$ cat src/rtl/layer_step_ctrl.sv
`default_nettype none
// ============================================================================
// Module   : layer_step_ctrl
// Purpose  : Turns level-sensitive next/prev buttons into single layer steps
//            over NUM_LAYERS layers (wrap or saturate), with a direct-load
//            port. Hold-to-repeat is built when LAYER_STEP_REPEAT_EN is
//            defined; otherwise every press gives exactly one step.
// Revision : 1.0 - initial release
// ============================================================================
module layer_step_ctrl #(
   parameter int NUM_LAYERS    = 8,
   parameter int WRAP          = 1,
   parameter int REPEAT_DELAY  = 25_000_000,
   parameter int REPEAT_PERIOD = 5_000_000,
   localparam int LW           = $clog2(NUM_LAYERS)
) (
   input  logic          clk,
   input  logic          reset,
   input  logic          next,
   input  logic          prev,
   input  logic          load,
   input  logic [LW-1:0] load_layer,
   output logic [LW-1:0] layer,
   output logic          changed
);

   // Highest legal layer, one bit wider so non-power-of-2 counts compare cleanly
   localparam logic [LW:0] LAST = (LW+1)'(NUM_LAYERS - 1);

   logic          next_q, prev_q;
   logic          lockout, lockout_nxt;
   logic [LW-1:0] layer_nxt;
   logic [LW-1:0] up_val, dn_val;
   logic          rise_next, rise_prev;
   logic          load_ok;

   assign rise_next = next & ~next_q;
   assign rise_prev = prev & ~prev_q;
   assign load_ok   = ({1'b0, load_layer} <= LAST);

`ifdef LAYER_STEP_REPEAT_EN
   localparam int RMAX = (REPEAT_DELAY > REPEAT_PERIOD) ? REPEAT_DELAY : REPEAT_PERIOD;
   localparam int CW   = $clog2(RMAX + 1);
   localparam logic [CW-1:0] DELAY_LAST  = CW'(REPEAT_DELAY - 1);
   localparam logic [CW-1:0] PERIOD_LAST = CW'(REPEAT_PERIOD - 1);

   typedef enum logic [1:0] {
      IDLE   = 2'd0,
      DELAY  = 2'd1,
      REPEAT = 2'd2
   } state_t;

   state_t        state, state_nxt;
   logic [CW-1:0] cnt, cnt_nxt;
   logic          dir_up, dir_up_nxt;
   logic          held, other;

   assign held  = dir_up ? next : prev;
   assign other = dir_up ? prev : next;
`else
   // Repeat timing is not built in this configuration; keep the knobs referenced
   logic unused_repeat_cfg;
   assign unused_repeat_cfg = ^{REPEAT_DELAY[0], REPEAT_PERIOD[0]};
`endif

   // Candidate values for one step up / down, honouring wrap or saturate
   always_comb begin
      up_val = layer;
      dn_val = layer;
      if ({1'b0, layer} >= LAST) begin
         if (WRAP != 0) up_val = '0;
      end else begin
         up_val = layer + 1'b1;
      end
      if (layer == '0) begin
         if (WRAP != 0) dn_val = LAST[LW-1:0];
      end else begin
         dn_val = layer - 1'b1;
      end
   end

   // Priority decode: load, both-pressed, single rise, then repeat tick
   always_comb begin
      layer_nxt   = layer;
      lockout_nxt = lockout;
`ifdef LAYER_STEP_REPEAT_EN
      state_nxt   = state;
      cnt_nxt     = cnt;
      dir_up_nxt  = dir_up;
`endif
      if (!next && !prev) lockout_nxt = 1'b0;

      if (load) begin
         if (load_ok) layer_nxt = load_layer;
         lockout_nxt = 1'b1;
`ifdef LAYER_STEP_REPEAT_EN
         state_nxt   = IDLE;
         cnt_nxt     = '0;
`endif
      end else if (next && prev) begin
         // Ambiguous request: no step, abandon any hold in progress
`ifdef LAYER_STEP_REPEAT_EN
         state_nxt = IDLE;
         cnt_nxt   = '0;
`endif
      end else if (!lockout && (rise_next ^ rise_prev)) begin
         layer_nxt = rise_next ? up_val : dn_val;
`ifdef LAYER_STEP_REPEAT_EN
         state_nxt  = DELAY;
         cnt_nxt    = '0;
         dir_up_nxt = rise_next;
`endif
      end
`ifdef LAYER_STEP_REPEAT_EN
      else if (state != IDLE) begin
         if (!held || other || lockout) begin
            state_nxt = IDLE;
            cnt_nxt   = '0;
         end else if (cnt == ((state == DELAY) ? DELAY_LAST : PERIOD_LAST)) begin
            layer_nxt = dir_up ? up_val : dn_val;
            state_nxt = REPEAT;
            cnt_nxt   = '0;
         end else begin
            cnt_nxt = cnt + 1'b1;
         end
      end
`endif
   end

   // Layer, change pulse, edge history and lockout registers
   always_ff @(posedge clk or posedge reset) begin
      if (reset) begin
         layer   <= '0;
         changed <= 1'b0;
         next_q  <= 1'b1;
         prev_q  <= 1'b1;
         lockout <= 1'b0;
      end else begin
         layer   <= layer_nxt;
         changed <= (layer_nxt != layer);
         next_q  <= next;
         prev_q  <= prev;
         lockout <= lockout_nxt;
      end
   end

`ifdef LAYER_STEP_REPEAT_EN
   // Hold-to-repeat state, counter and held direction
   always_ff @(posedge clk or posedge reset) begin
      if (reset) begin
         state  <= IDLE;
         cnt    <= '0;
         dir_up <= 1'b0;
      end else begin
         state  <= state_nxt;
         cnt    <= cnt_nxt;
         dir_up <= dir_up_nxt;
      end
   end
`endif

endmodule
`default_nettype wire

$ cat config.mk
export PLATFORM = ihp-sg13g2
export DESIGN_NAME = layer_step_ctrl
export DESIGN_NICKNAME = d
export VERILOG_FILES = /design/src/rtl/layer_step_ctrl.sv
export SDC_FILE = /design/constraint.sdc
export NUM_CORES = 1
export LEC_CHECK = 0
export CORE_AREA = 17 17 80 83
export CTS_CLUSTER_SIZE = 6
export DETAILED_ROUTE_END_ITERATION = 7
export DIE_AREA = 0 0 97 100
export DONT_BUFFER_PORTS = 1
export GPL_TIMING_DRIVEN = 0
export PLACE_DENSITY = 0.3
export SLEW_MARGIN = 20
export SYNTH_ARGS = -nofsm -noshare
export SYNTH_HDL_FRONTEND = slang
export SYNTH_SLANG_ARGS = --single-unit
$ cat constraint.sdc
create_clock -name clk -period 1.3 [get_ports clk]
set_input_delay 0.13 -clock clk [delete_from_list [all_inputs] [get_ports clk]]
set_output_delay 0.13 -clock clk [all_outputs]
set_load 0.05 [all_outputs]
* Yosys cells after proc, flatten, opt, wreduce, memory -nomap -nowiden
Cells that the tools add are included.
Widths: inputs -> output; s select.
** Word-level totals
- Bits in registers :: 7
- Input bits :: 8
- Output and inout bits :: 4
- Logic and storage cells :: 30
** Cells by class
- Add/subtract/negate cells :: 2
- Magnitude comparators :: 1
- Equal/unequal tests :: 1
- Multiplexer cells :: 8
- Bitwise gates (word level) :: 5
- Reduce and logical (&&, ||, !) cells :: 8
** Operators with widths (number)
- $mux 3 :: 6
- $add 3x1->3 const B :: 1
- $ge 3x3->1 const B :: 1
- $logic_and 1x1->1 :: 3
- $logic_not 1->1 :: 3
- $logic_not 3->1 :: 1
- $ne 3x3->1 :: 1
- $sub 3x1->3 const B :: 1
- $and 1x1->1 :: 2
- $mux 1 :: 2
- $not 1->1 :: 2
- $reduce_bool 2->1 :: 1
- $xor 1x1->1 :: 1

* Logic depth before layout (Yosys ltp)
Gate-level depths: netlist of run 1.
- Word-level depth :: 8
- Depth in mapped cells :: 4
- Depth with buffers taken out :: 4

* Worst setup path before layout of run 1
No wires, ideal clock.
- Path type :: reg-to-reg
- From :: register layer[0]
- To :: register layer[1]
- Setup time :: 127 ps
- Arrival time :: 875 ps
- Required time :: 1173 ps
- Slack :: 297 ps
- Stages on the path, launching flop included :: 5
- Clock period less this slack :: 1003 ps
- Cells stage by stage :: dfrbpq_1 xor2_1 mux2_1 or2_1 a22oi_1
** On the way
- Cells in the longest elaborated chain, start to end :: 6
- Elaborated cells on any way between the ends :: 10
- Classes of those cells :: add/sub (2); order compare (1); mux (6); reduce/logical (1)
** RTL lines
- start, declared :: RTL line 23 : output logic [LW-1:0] layer,
- start signal, assigned :: RTL line 139 : layer <= layer_nxt;
- $sub 3x1->3 (tied with other cells) :: RTL line 78 : dn_val = layer - 1'b1;
- $mux 3, on equally long branches :: RTL line 75, 70
- $mux 3 (*) :: RTL line 107 : layer_nxt = rise_next ? up_val : dn_val;
- $mux 3 (*) :: RTL line 106 : end else if (!lockout && (rise_next ^ rise_prev)) begin
- $mux 3 (*) :: RTL line 100 : end else if (next && prev) begin
- $mux 3 (*) :: RTL line 93 : if (load) begin
- net layer_nxt[1] :: RTL line 32 : logic [LW-1:0] layer_nxt;
Mark *: on every way through the listed nets, which the timed path passes. The rest lies on a longest branch.
A chain may end at the register's enable or synchronous reset.

* Worst setup path in the final report of run 1
Same ends and word-level chain as after synthesis.

==> flow_metrics.env, run 1 <==
export IMPL_hold_slack_ps=64.95
export IMPL_clkSlewWorstSetupHoldPaths_ps=50
export IMPL_port_buffers=0
export IMPL_fmax_ghz=0.9154
export IMPL_layout_min_cycle_time_ps=1092
export IMPL_drc_errors=0
export IMPL_cts_buffer_depth=2
export IMPL_fin_crit_sh=0.8403
export IMPL_diodes=0
export IMPL_initial_core_util=0.1817
export IMPL_yosysWarnings=1
export IMPL_cts_setup_buffers=0
export IMPL_relSlewSlack=0.8635
export IMPL_ios=12
export IMPL_syn_num_nets=49
export IMPL_multiInputGateArea_sq_um=315.7
export IMPL_cts_root_buffer="buf_2"
export IMPL_p_leak_nw=188.4
export IMPL_status="complete, no violations"
export IMPL_finalSetupViolCount=0
export IMPL_cp_end_kind="flop"
export IMPL_maxSlewViolCount=0
export IMPL_rows=16
export IMPL_critPathArrivalTime_ps=1110
export IMPL_firstDrtPassIters=2
export IMPL_vias=273
export IMPL_worstPathRequired_ps=1320
export IMPL_wl_metal2_microns=782
export IMPL_place_gp_congestion=0.4525
export IMPL_drt_wl_total_microns=1395
export IMPL_crit_fanout=6
export IMPL_hold_class="in2reg"
export IMPL_die_h_microns=100
export IMPL_finalNetCount=56
export IMPL_grt_pass1_vias=285
export IMPL_max_slew_worst_pin_slew_ps=342.2
export IMPL_cts_inserted_buffers=3
export IMPL_overflow=0
export IMPL_clock_latency_ps=150
export IMPL_cts_htree_levels=1
export IMPL_rsz0062_at_grt="no"
export IMPL_area_growth_pct=9.524
export IMPL_final_common_cell="dfrbpq_1"
export IMPL_hpwlAfterDp_microns=1053
export IMPL_wl_per_cell_microns=29.68
export IMPL_cts_hold_buf=0
export IMPL_layout_common_cells="dfrbpq_1 (7), inv_1 (6), nand2_1 (4), xor2_1 (4)"
export IMPL_tap_cells=0
export IMPL_grt_pass1_wl_microns=2080
export IMPL_synth_distinct_cells=18
export IMPL_fin_tns_setup_ps=0
export IMPL_ys_seq_area_frac=0.5000
export IMPL_syn_avg_cell_area_sq_um=16.73
export IMPL_grt_use_total=0.02284
export IMPL_cts_tree="built"
export IMPL_critPathLaunchType="flop"
export IMPL_fillers=283
export IMPL_wl_metal4_microns=0
export IMPL_ant_nets=0
export IMPL_wl_metal3_microns=613
export IMPL_drv_fanout=0
export IMPL_cap_violations=0
export IMPL_grt_max_degree=8
export IMPL_syn_cell_area_sq_um=685.8
export IMPL_crit_type="reg2reg"
export IMPL_die_w_microns=97
export IMPL_drt_iter0_drc=8
export IMPL_register_area_sq_um=342.9
export IMPL_syn_inst=41
export IMPL_hold_violations=0
export IMPL_skew_ps=4.082
export IMPL_post_drt_via_cell_ratio=5.809
export IMPL_antenna_found_initial=0
export IMPL_cts_resized_gates=0
export IMPL_die_area_sq_um=9700
export IMPL_core_sq_um=3774
export IMPL_ir_drop_mv=2.244
export IMPL_ys_seq_elements=7
export IMPL_utilization=0.1990
export IMPL_powerDensity_nw_per_um2=631.9
export IMPL_numClockSinks=7
export IMPL_drive_above_1_share=0.08511
==> final cells by class <==
class / count / area share
Clock buffer: 3 / 0.03623
Clock inverter: 1 / 0.007246
Inverter: 5 / 0.03623
Multi-Input combinational cell: 29 / 0.4203
Sequential cell: 7 / 0.4565
Timing Repair Buffer: 2 / 0.04348
==> logic make-up after synthesis <==
kind of cell           share of synthesized area
AO/OA/AOI/OAI                             0.1402
XOR/XNOR                                  0.1058
buffers and inverters                    0.03968
flip-flops                                0.5000
multiplexers                             0.02646
AND/OR/NAND/NOR                           0.1878
==> power breakdown <==
group          total [mW]  internal (mW)  switching [mW]
combinational      0.0418         0.0245          0.0174
clock              0.0974         0.0478          0.0494
sequential          0.335          0.302          0.0336
==> synthesized netlist by cell type <==
cell type,instances,area [sq um]
a21oi_2,1,14.52
and2_1,1,9.072
nor2_1,1,7.258
xor2_1,4,58.06
dfrbpq_1,7,342.9
or2_1,2,18.14
nand4_1,1,10.89
nor4_1,1,10.89
o21ai_1,3,27.22
a21oi_1,2,18.14
mux2_1,1,18.14
a22oi_1,1,10.85
nand3_1,2,18.14
nand2_1,4,29.03
inv_1,5,27.22
nand3b_1,2,25.40
xnor2_1,1,14.52
a21o_1,2,25.40
==> layer usage <==
metal,track usage,vias to the layer above,share of wire
Metal1,-,155,-
Metal2,0.06020,118,0.56
Metal3,0.03494,0,0.44
Metal4,0,0,0
Metal5,0,-,0
==> path summary, 6_finish.rpt <==
check	start	endpoint	slack (ps)	depth (start not counted)
worst max register to register	layer[0]	layer[1]	210	4
worst min register to register	lockout	lockout	330	2
min in group asynchronous	reset	next_q	280	1
max in group asynchronous	reset	layer[1]	990	1
worst max-delay path	layer[0]	layer[1]	210	4
worst min-delay path	load	layer[0]	60	1
==> through the flow <==
stage / total power, mW / std cells / worst slack, ps / instance area [sq um]
6_report: 0.4747 / 47 / 207.6 / 751.2
2_1_floorplan: 0.3677 / 41 / 297.4 / 685.8
4_1_cts: 0.4791 / 45 / 194.3 / 718.5
3_3_place_gp: 0.3779 / 41 / 226.5 / 685.8
5_1_grt: 0.5023 / 47 / 114.9 / 751.2
3_5_place_dp: 0.3778 / 41 / 218.6 / 685.8
==> sequential cells by signal, indices dropped and copies added (netlist names) <==
name and count:
next_q 1, prev_q 1, lockout 1, layer 3, changed 1
==> worst max-delay path, stage by stage (launching register included) <==
cell      delay (ps)
dfrbpq_1         400
xor2_1           200
mux2_1           180
or2_1            100
a22oi_1           80
(Power assumes the default switching activity.)
==> inputs of run 2 (changes only) <==
==> constraint.sdc (replaced) <==
create_clock -name clk -period 1 [get_ports clk]
set_input_delay 0.1 -clock clk [delete_from_list [all_inputs] [get_ports clk]]
set_output_delay 0.1 -clock clk [all_outputs]
set_load 0.05 [all_outputs]
==> flow_metrics.env, run 2 (synthesis gave the netlist of run 1 again) <==
export IMPL_port_buffers=0
export IMPL_grt_pass1_wl_microns=2073
export IMPL_cts_htree_levels=1
export IMPL_r2r_end="layer[1]"
export IMPL_place_gp_congestion=0.4525
export IMPL_rows=16
export IMPL_cts_inserted_buffers=3
export IMPL_ant_nets=0
export IMPL_drive_above_1_share=0.1277
export IMPL_vias=279
export IMPL_grt_use_total=0.02296
export IMPL_cts_setup_buffers=0
export IMPL_drc_errors=0
export IMPL_fmax_ghz=1.061
export IMPL_fin_area_sq_um=754.8
export IMPL_relSlewSlack=0.8878
export IMPL_maxSlewViolCount=0
export IMPL_max_slew_worst_pin_slew_ps=281.2
export IMPL_drt_iter0_drc=11
export IMPL_status="complete, no violations"
export IMPL_fillers=281
export IMPL_wl_per_cell_microns=29.17
export IMPL_hold_slack_ps=12.75
export IMPL_drv_fanout=0
export IMPL_hold_violations=0
export IMPL_finalNetCount=56
export IMPL_cp_end_kind="flop"
export IMPL_crit_type="reg2reg"
export IMPL_skew_ps=7.177
export IMPL_cts_tree="built"
export IMPL_critPathArrivalTime_ps=970
export IMPL_diodes=0
export IMPL_numClockSinks=7
export IMPL_critPathLaunch="layer[0]"
export IMPL_die_h_microns=100
export IMPL_core_sq_um=3774
export IMPL_regMostFlops="layer"
export IMPL_tap_cells=0
export IMPL_antenna_found_initial=0
export IMPL_fin_crit_sh=0.9421
export IMPL_critPathLaunchType="flop"
export IMPL_firstDrtPassIters=3
export IMPL_powerDensity_nw_per_um2=835.4
export IMPL_ir_drop_mv=3.074
export IMPL_area_growth_pct=10.05
export IMPL_clock_latency_ps=160
export IMPL_overflow=0
export IMPL_layout_common_cells="inv_1 (6), dfrbpq_1 (5), nand2_1 (4), xor2_1 (4)"
export IMPL_ios=12
export IMPL_largest_reg_flops=3
export IMPL_crit_fanout=6
export IMPL_cts_buffer_depth=2
export IMPL_r2r_setup_slack_ps=60
export IMPL_hold_class="in2reg"
export IMPL_r2r_start="layer[0]"
export IMPL_die_w_microns=97
export IMPL_cap_violations=0
export IMPL_crit_end="layer[1]"
export IMPL_p_leak_nw=189.3
export IMPL_final_common_cell="inv_1"
export IMPL_initial_core_util=0.1817
export IMPL_worstPathRequired_ps=1030
export IMPL_layout_min_cycle_time_ps=942.1
export IMPL_worstRegToRegCells=4
export IMPL_post_drt_via_cell_ratio=5.936
export IMPL_die_area_sq_um=9700
export IMPL_drt_wl_total_microns=1371
export IMPL_grt_max_degree=8
export IMPL_rsz0062_at_grt="yes"
export IMPL_cts_root_buffer="buf_2"
export IMPL_clkSlewWorstSetupHoldPaths_ps=60
export IMPL_place_area_sq_um=687.7
export IMPL_finalSetupViolCount=0
export IMPL_grt_pass1_vias=306
-- run 2: cell types whose count changed in the layout (fill, tap and decap cells not counted) --
cell      delta
dfrbpq_2     +2
dfrbpq_1     -2
-- run 2: how the worst min path moves through the flow --
stage | start | endpoint | depth (start not counted)
floorplan | next | next_q | 1
global placement | prev | prev_q | 1
detailed placement | prev | prev_q | 1
CTS | load | layer[0] | 1
global route | load | layer[0] | 1
finish | load | layer[0] | 1
-- run 2: repair_timing --
item | 4_1_cts | 5_1_grt
resized for setup | 1 | 0
hold buffers | 2 | 0
endpoints found under the setup margin | 2 | 1
endpoints found under the hold margin | 2 | 0
pin swaps | 0 | 2
-- run 2: where the power goes --
group | total (mW) | internal (mW) | switching (mW)
clock | 0.138 | 0.0625 | 0.0751
combinational | 0.0543 | 0.0318 | 0.0224
sequential | 0.439 | 0.395 | 0.0439
-- run 2: critical path: stages (launching register included) --
cell and delay, ps:
dfrbpq_2 310, xor2_1 160, mux2_1 170, or2_1 100, a22oi_1 70
-- run 2: per-layer routing --
layer   routed length (microns)  up-vias  track usage
Metal5                        0        -            0
Metal4                        0        0            0
Metal3                      598        0      0.03456
Metal2                      773      123      0.06127
Metal1                        -      156            -
-- run 2: layout make-up --
type	instances	area, sq um	share of cell area
clock inverters	1	5.443	0.007212
multi-input cells	29	315.7	0.4183
inverters	5	27.22	0.03606
clock buffers	3	27.22	0.03606
flip-flops and latches	7	346.6	0.4591
repair buffers	2	32.66	0.04327
-- run 2: through the flow --
step	total power [mW]	TNS [ps]	utilization	worst slack (ps)	instances
final	0.6306	0	0.2000	57.89	47
after global routing	0.6557	-25.70	0.2000	-25.70	47
after CTS	0.6322	0	0.2000	43.42	47
after detailed placement	0.4932	-71.44	0.1822	-68.72	41
after global placement	0.4926	-54.58	0.1822	-54.58	41
after floorplan	0.4795	0	-	23.54	41
==> inputs of run 3 (changes only) <==
--- a/config.mk
+++ b/config.mk
@@ -5,13 +5,14 @@
 export SDC_FILE = /design/constraint.sdc
 export NUM_CORES = 1
 export LEC_CHECK = 0
+export ABC_AREA = 1
 export CORE_AREA = 17 17 80 83
 export CTS_CLUSTER_SIZE = 6
 export DETAILED_ROUTE_END_ITERATION = 7
 export DIE_AREA = 0 0 97 100
 export DONT_BUFFER_PORTS = 1
 export GPL_TIMING_DRIVEN = 0
-export PLACE_DENSITY = 0.3
+export PLACE_DENSITY = 0.33
 export SLEW_MARGIN = 20
 export SYNTH_ARGS = -nofsm -noshare
 export SYNTH_HDL_FRONTEND = slang
==> flow_metrics.env, run 3 <==
export IMPL_syn_inst=69
export IMPL_clkSlewWorstSetupHoldPaths_ps=50
export IMPL_critPathLaunchType="flop"
export IMPL_dp_slack_ps=-112.8
export IMPL_yosysWarnings=1
export IMPL_cts_root_buffer="buf_2"
export IMPL_synth_compound_area_frac=0.03822
export IMPL_die_area_sq_um=9700
export IMPL_die_w_microns=97
export IMPL_syn_avg_cell_area_sq_um=12.39
export IMPL_initial_core_util=0.2264
export IMPL_maxSlewViolCount=0
export IMPL_p_sw_uw=169.7
export IMPL_fin_area_sq_um=945.3
export IMPL_crit_fanout=8
export IMPL_cts_inserted_buffers=3
export IMPL_worstPathRequired_ps=1040
export IMPL_hold_violations=0
export IMPL_rsz0062_at_grt="yes"
export IMPL_utilization=0.2505
export IMPL_seq_power_share=0.659
export IMPL_ant_nets=0
export IMPL_top_usage_layer="Metal2"
export IMPL_critPathArrivalTime_ps=1130
export IMPL_p_clk_frac=0.190
export IMPL_antenna_found_initial=0
export IMPL_hold_slack_ps=66.20
export IMPL_vias=410
export IMPL_finalNetCount=85
export IMPL_cap_violations=0
export IMPL_drv_fanout=0
export IMPL_cp_end_kind="flop"
export IMPL_hpwlAfterDp_microns=1220
export IMPL_drt_iter0_drc=18
export IMPL_p_leak_nw=176.6
export IMPL_hold_class="in2reg"
export IMPL_synth_top_cell_area_share=0.4013
export IMPL_metal2_usage=0.05914
export IMPL_metal4_usage=0
export IMPL_crit_type="reg2reg"
export IMPL_power_total_uw=671.0
export IMPL_largest_reg_flops=3
export IMPL_powerDensity_nw_per_um2=709.8
export IMPL_layout_common_cells="nand2_1 (21), nand3_1 (13), inv_1 (11)"
export IMPL_drc_errors=0
export IMPL_cts_buffer_depth=2
export IMPL_ir_drop_mv=2.880
export IMPL_syn_cell_area_sq_um=854.6
export IMPL_yosys_area_share_simple=0.4459
export IMPL_p_sw_frac=0.2529
export IMPL_rows=16
export IMPL_wl_per_cell_microns=20.76
export IMPL_firstDrtPassIters=3
export IMPL_ios=12
export IMPL_cts_tree="built"
export IMPL_status="complete, but fails checks"
export IMPL_relSlewSlack=0.8907
export IMPL_grt_max_degree=9
export IMPL_post_drt_via_cell_ratio=5.395
export IMPL_synthXorXnorAreaFrac=0.05096
export IMPL_cts_htree_levels=1
export IMPL_synth_distinct_cells=12
export IMPL_fin_crit_sh=1.086
export IMPL_r2r_setup_slack_ps=-90
export IMPL_combPwrFrac=0.150
export IMPL_ys_seq_area_frac=0.4013
export IMPL_area_growth_pct=10.62
export IMPL_place_gp_congestion=0.4699
export IMPL_setup_ws_ps=-85.84
export IMPL_final_common_cell="nand2_1"
export IMPL_place_area_sq_um=858.2
export IMPL_clock_latency_ps=150
export IMPL_finalSetupViolCount=1
export IMPL_drive_above_1_share=0.1974
export IMPL_fillers=282
export IMPL_skew_ps=3.428
export IMPL_drt_wl_total_microns=1578
export IMPL_tap_cells=0
export IMPL_overflow=0
export IMPL_core_sq_um=3774
export IMPL_numClockSinks=7
export IMPL_max_slew_worst_pin_slew_ps=274.0
export IMPL_grt_pass1_vias=463
export IMPL_layout_min_cycle_time_ps=1086
export IMPL_port_buffers=0
export IMPL_dpl_cell_count=69
export IMPL_p_int_uw=501.1
export IMPL_grt_pass1_wl_microns=2664
export IMPL_fin_tns_setup_ps=-85.84
export IMPL_synth_comb_area_leader="simple AND/OR/NAND/NOR gates"
export IMPL_diodes=0
export IMPL_muxShareOfSynthArea=0
export IMPL_stdcell_count=76
export IMPL_yosysMostFrequentCell="nand2_1"
export IMPL_fmax_ghz=0.9209
export IMPL_synth_ff_type="dfrbpq_1"
export IMPL_synth_largest_area_cell="dfrbpq_1"
export IMPL_regMostFlops="layer"
export IMPL_ys_top_cells_by_count="nand2_1 (24), nand3_1 (13), inv_1 (10)"
export IMPL_violations="setup timing"
export IMPL_die_h_microns=100
export IMPL_syn_num_nets=77
export IMPL_ys_seq_elements=7
export IMPL_grtUsagemetal3=0.05013
export IMPL_grt_use_total=0.02708
export IMPL_yosys_top_cells_area="dfrbpq_1 (40%), nand2_1 (20%), nand3_1 (14%), inv_1 (6.4%), nand2_2 (5.1%)"
run 3: area by class of cell:
| type | instances | area, sq um | share of cell area |
|---|---|---|---|
| Sequential cell | 7 | 346.6 | 0.3666 |
| Clock inverter | 1 | 5.443 | 0.005758 |
| Inverter | 10 | 54.43 | 0.05758 |
| Multi-Input combinational cell | 52 | 471.7 | 0.4990 |
| Timing Repair Buffer | 3 | 39.92 | 0.04223 |
| Clock buffer | 3 | 27.22 | 0.02879 |
run 3: power groups by stage:
stage	clock, mW	combinational [mW]	sequential [mW]
2_1_floorplan	0	0.0754	0.441
3_3_place_gp	0	0.0901	0.448
3_5_place_dp	0	0.0895	0.448
4_1_cts	0.133	0.0995	0.443
5_1_grt	0.150	0.117	0.445
6_report	0.128	0.101	0.442
run 3: cells by family (layout without fill, tap and decap cells):
| kind of cell | Yosys count | count (layout) |
|---|---|---|
| and+or+nand+nor | 46 | 46 |
| buffers and inverters | 10 | 17 |
| DFF | 7 | 7 |
| AOI/OAI and AO/OA | 3 | 3 |
| xor gates and xnor gates | 3 | 3 |
run 3: what timing repair did:
item	4_1_cts	5_1_grt
resized for setup	2	2
setup buffers	1	0
pin swaps	3	2
hold buffers	2	0
endpoints found under the setup margin	1	2
hold endpoints to repair	2	0
run 3: layer usage:
metal	part of all wire	routed length, microns
Metal2	0.52	824
Metal3	0.48	753
Metal4	0	0
Metal5	0	0
run 3: worst paths after layout:
check                                 to  depth (start not counted)      from
worst min-delay path            layer[1]                          2      load
worst min register to register   lockout                          2   lockout
worst max-delay path             changed                          9  layer[0]
max in group asynchronous         next_q                          1     reset
worst max register to register   changed                          9  layer[0]
min in group asynchronous       layer[1]                          1     reset
run 3: critical path, cell delays in order, from the launching register on:
cell and delay [ps]:
dfrbpq_2 310, xnor2_1 140, nand2_1 70, nand3_1 60, buf_1 80, nand3_1 90, nand3_1 50, nand2_1 70
nor2_2 70, nand2_2 40
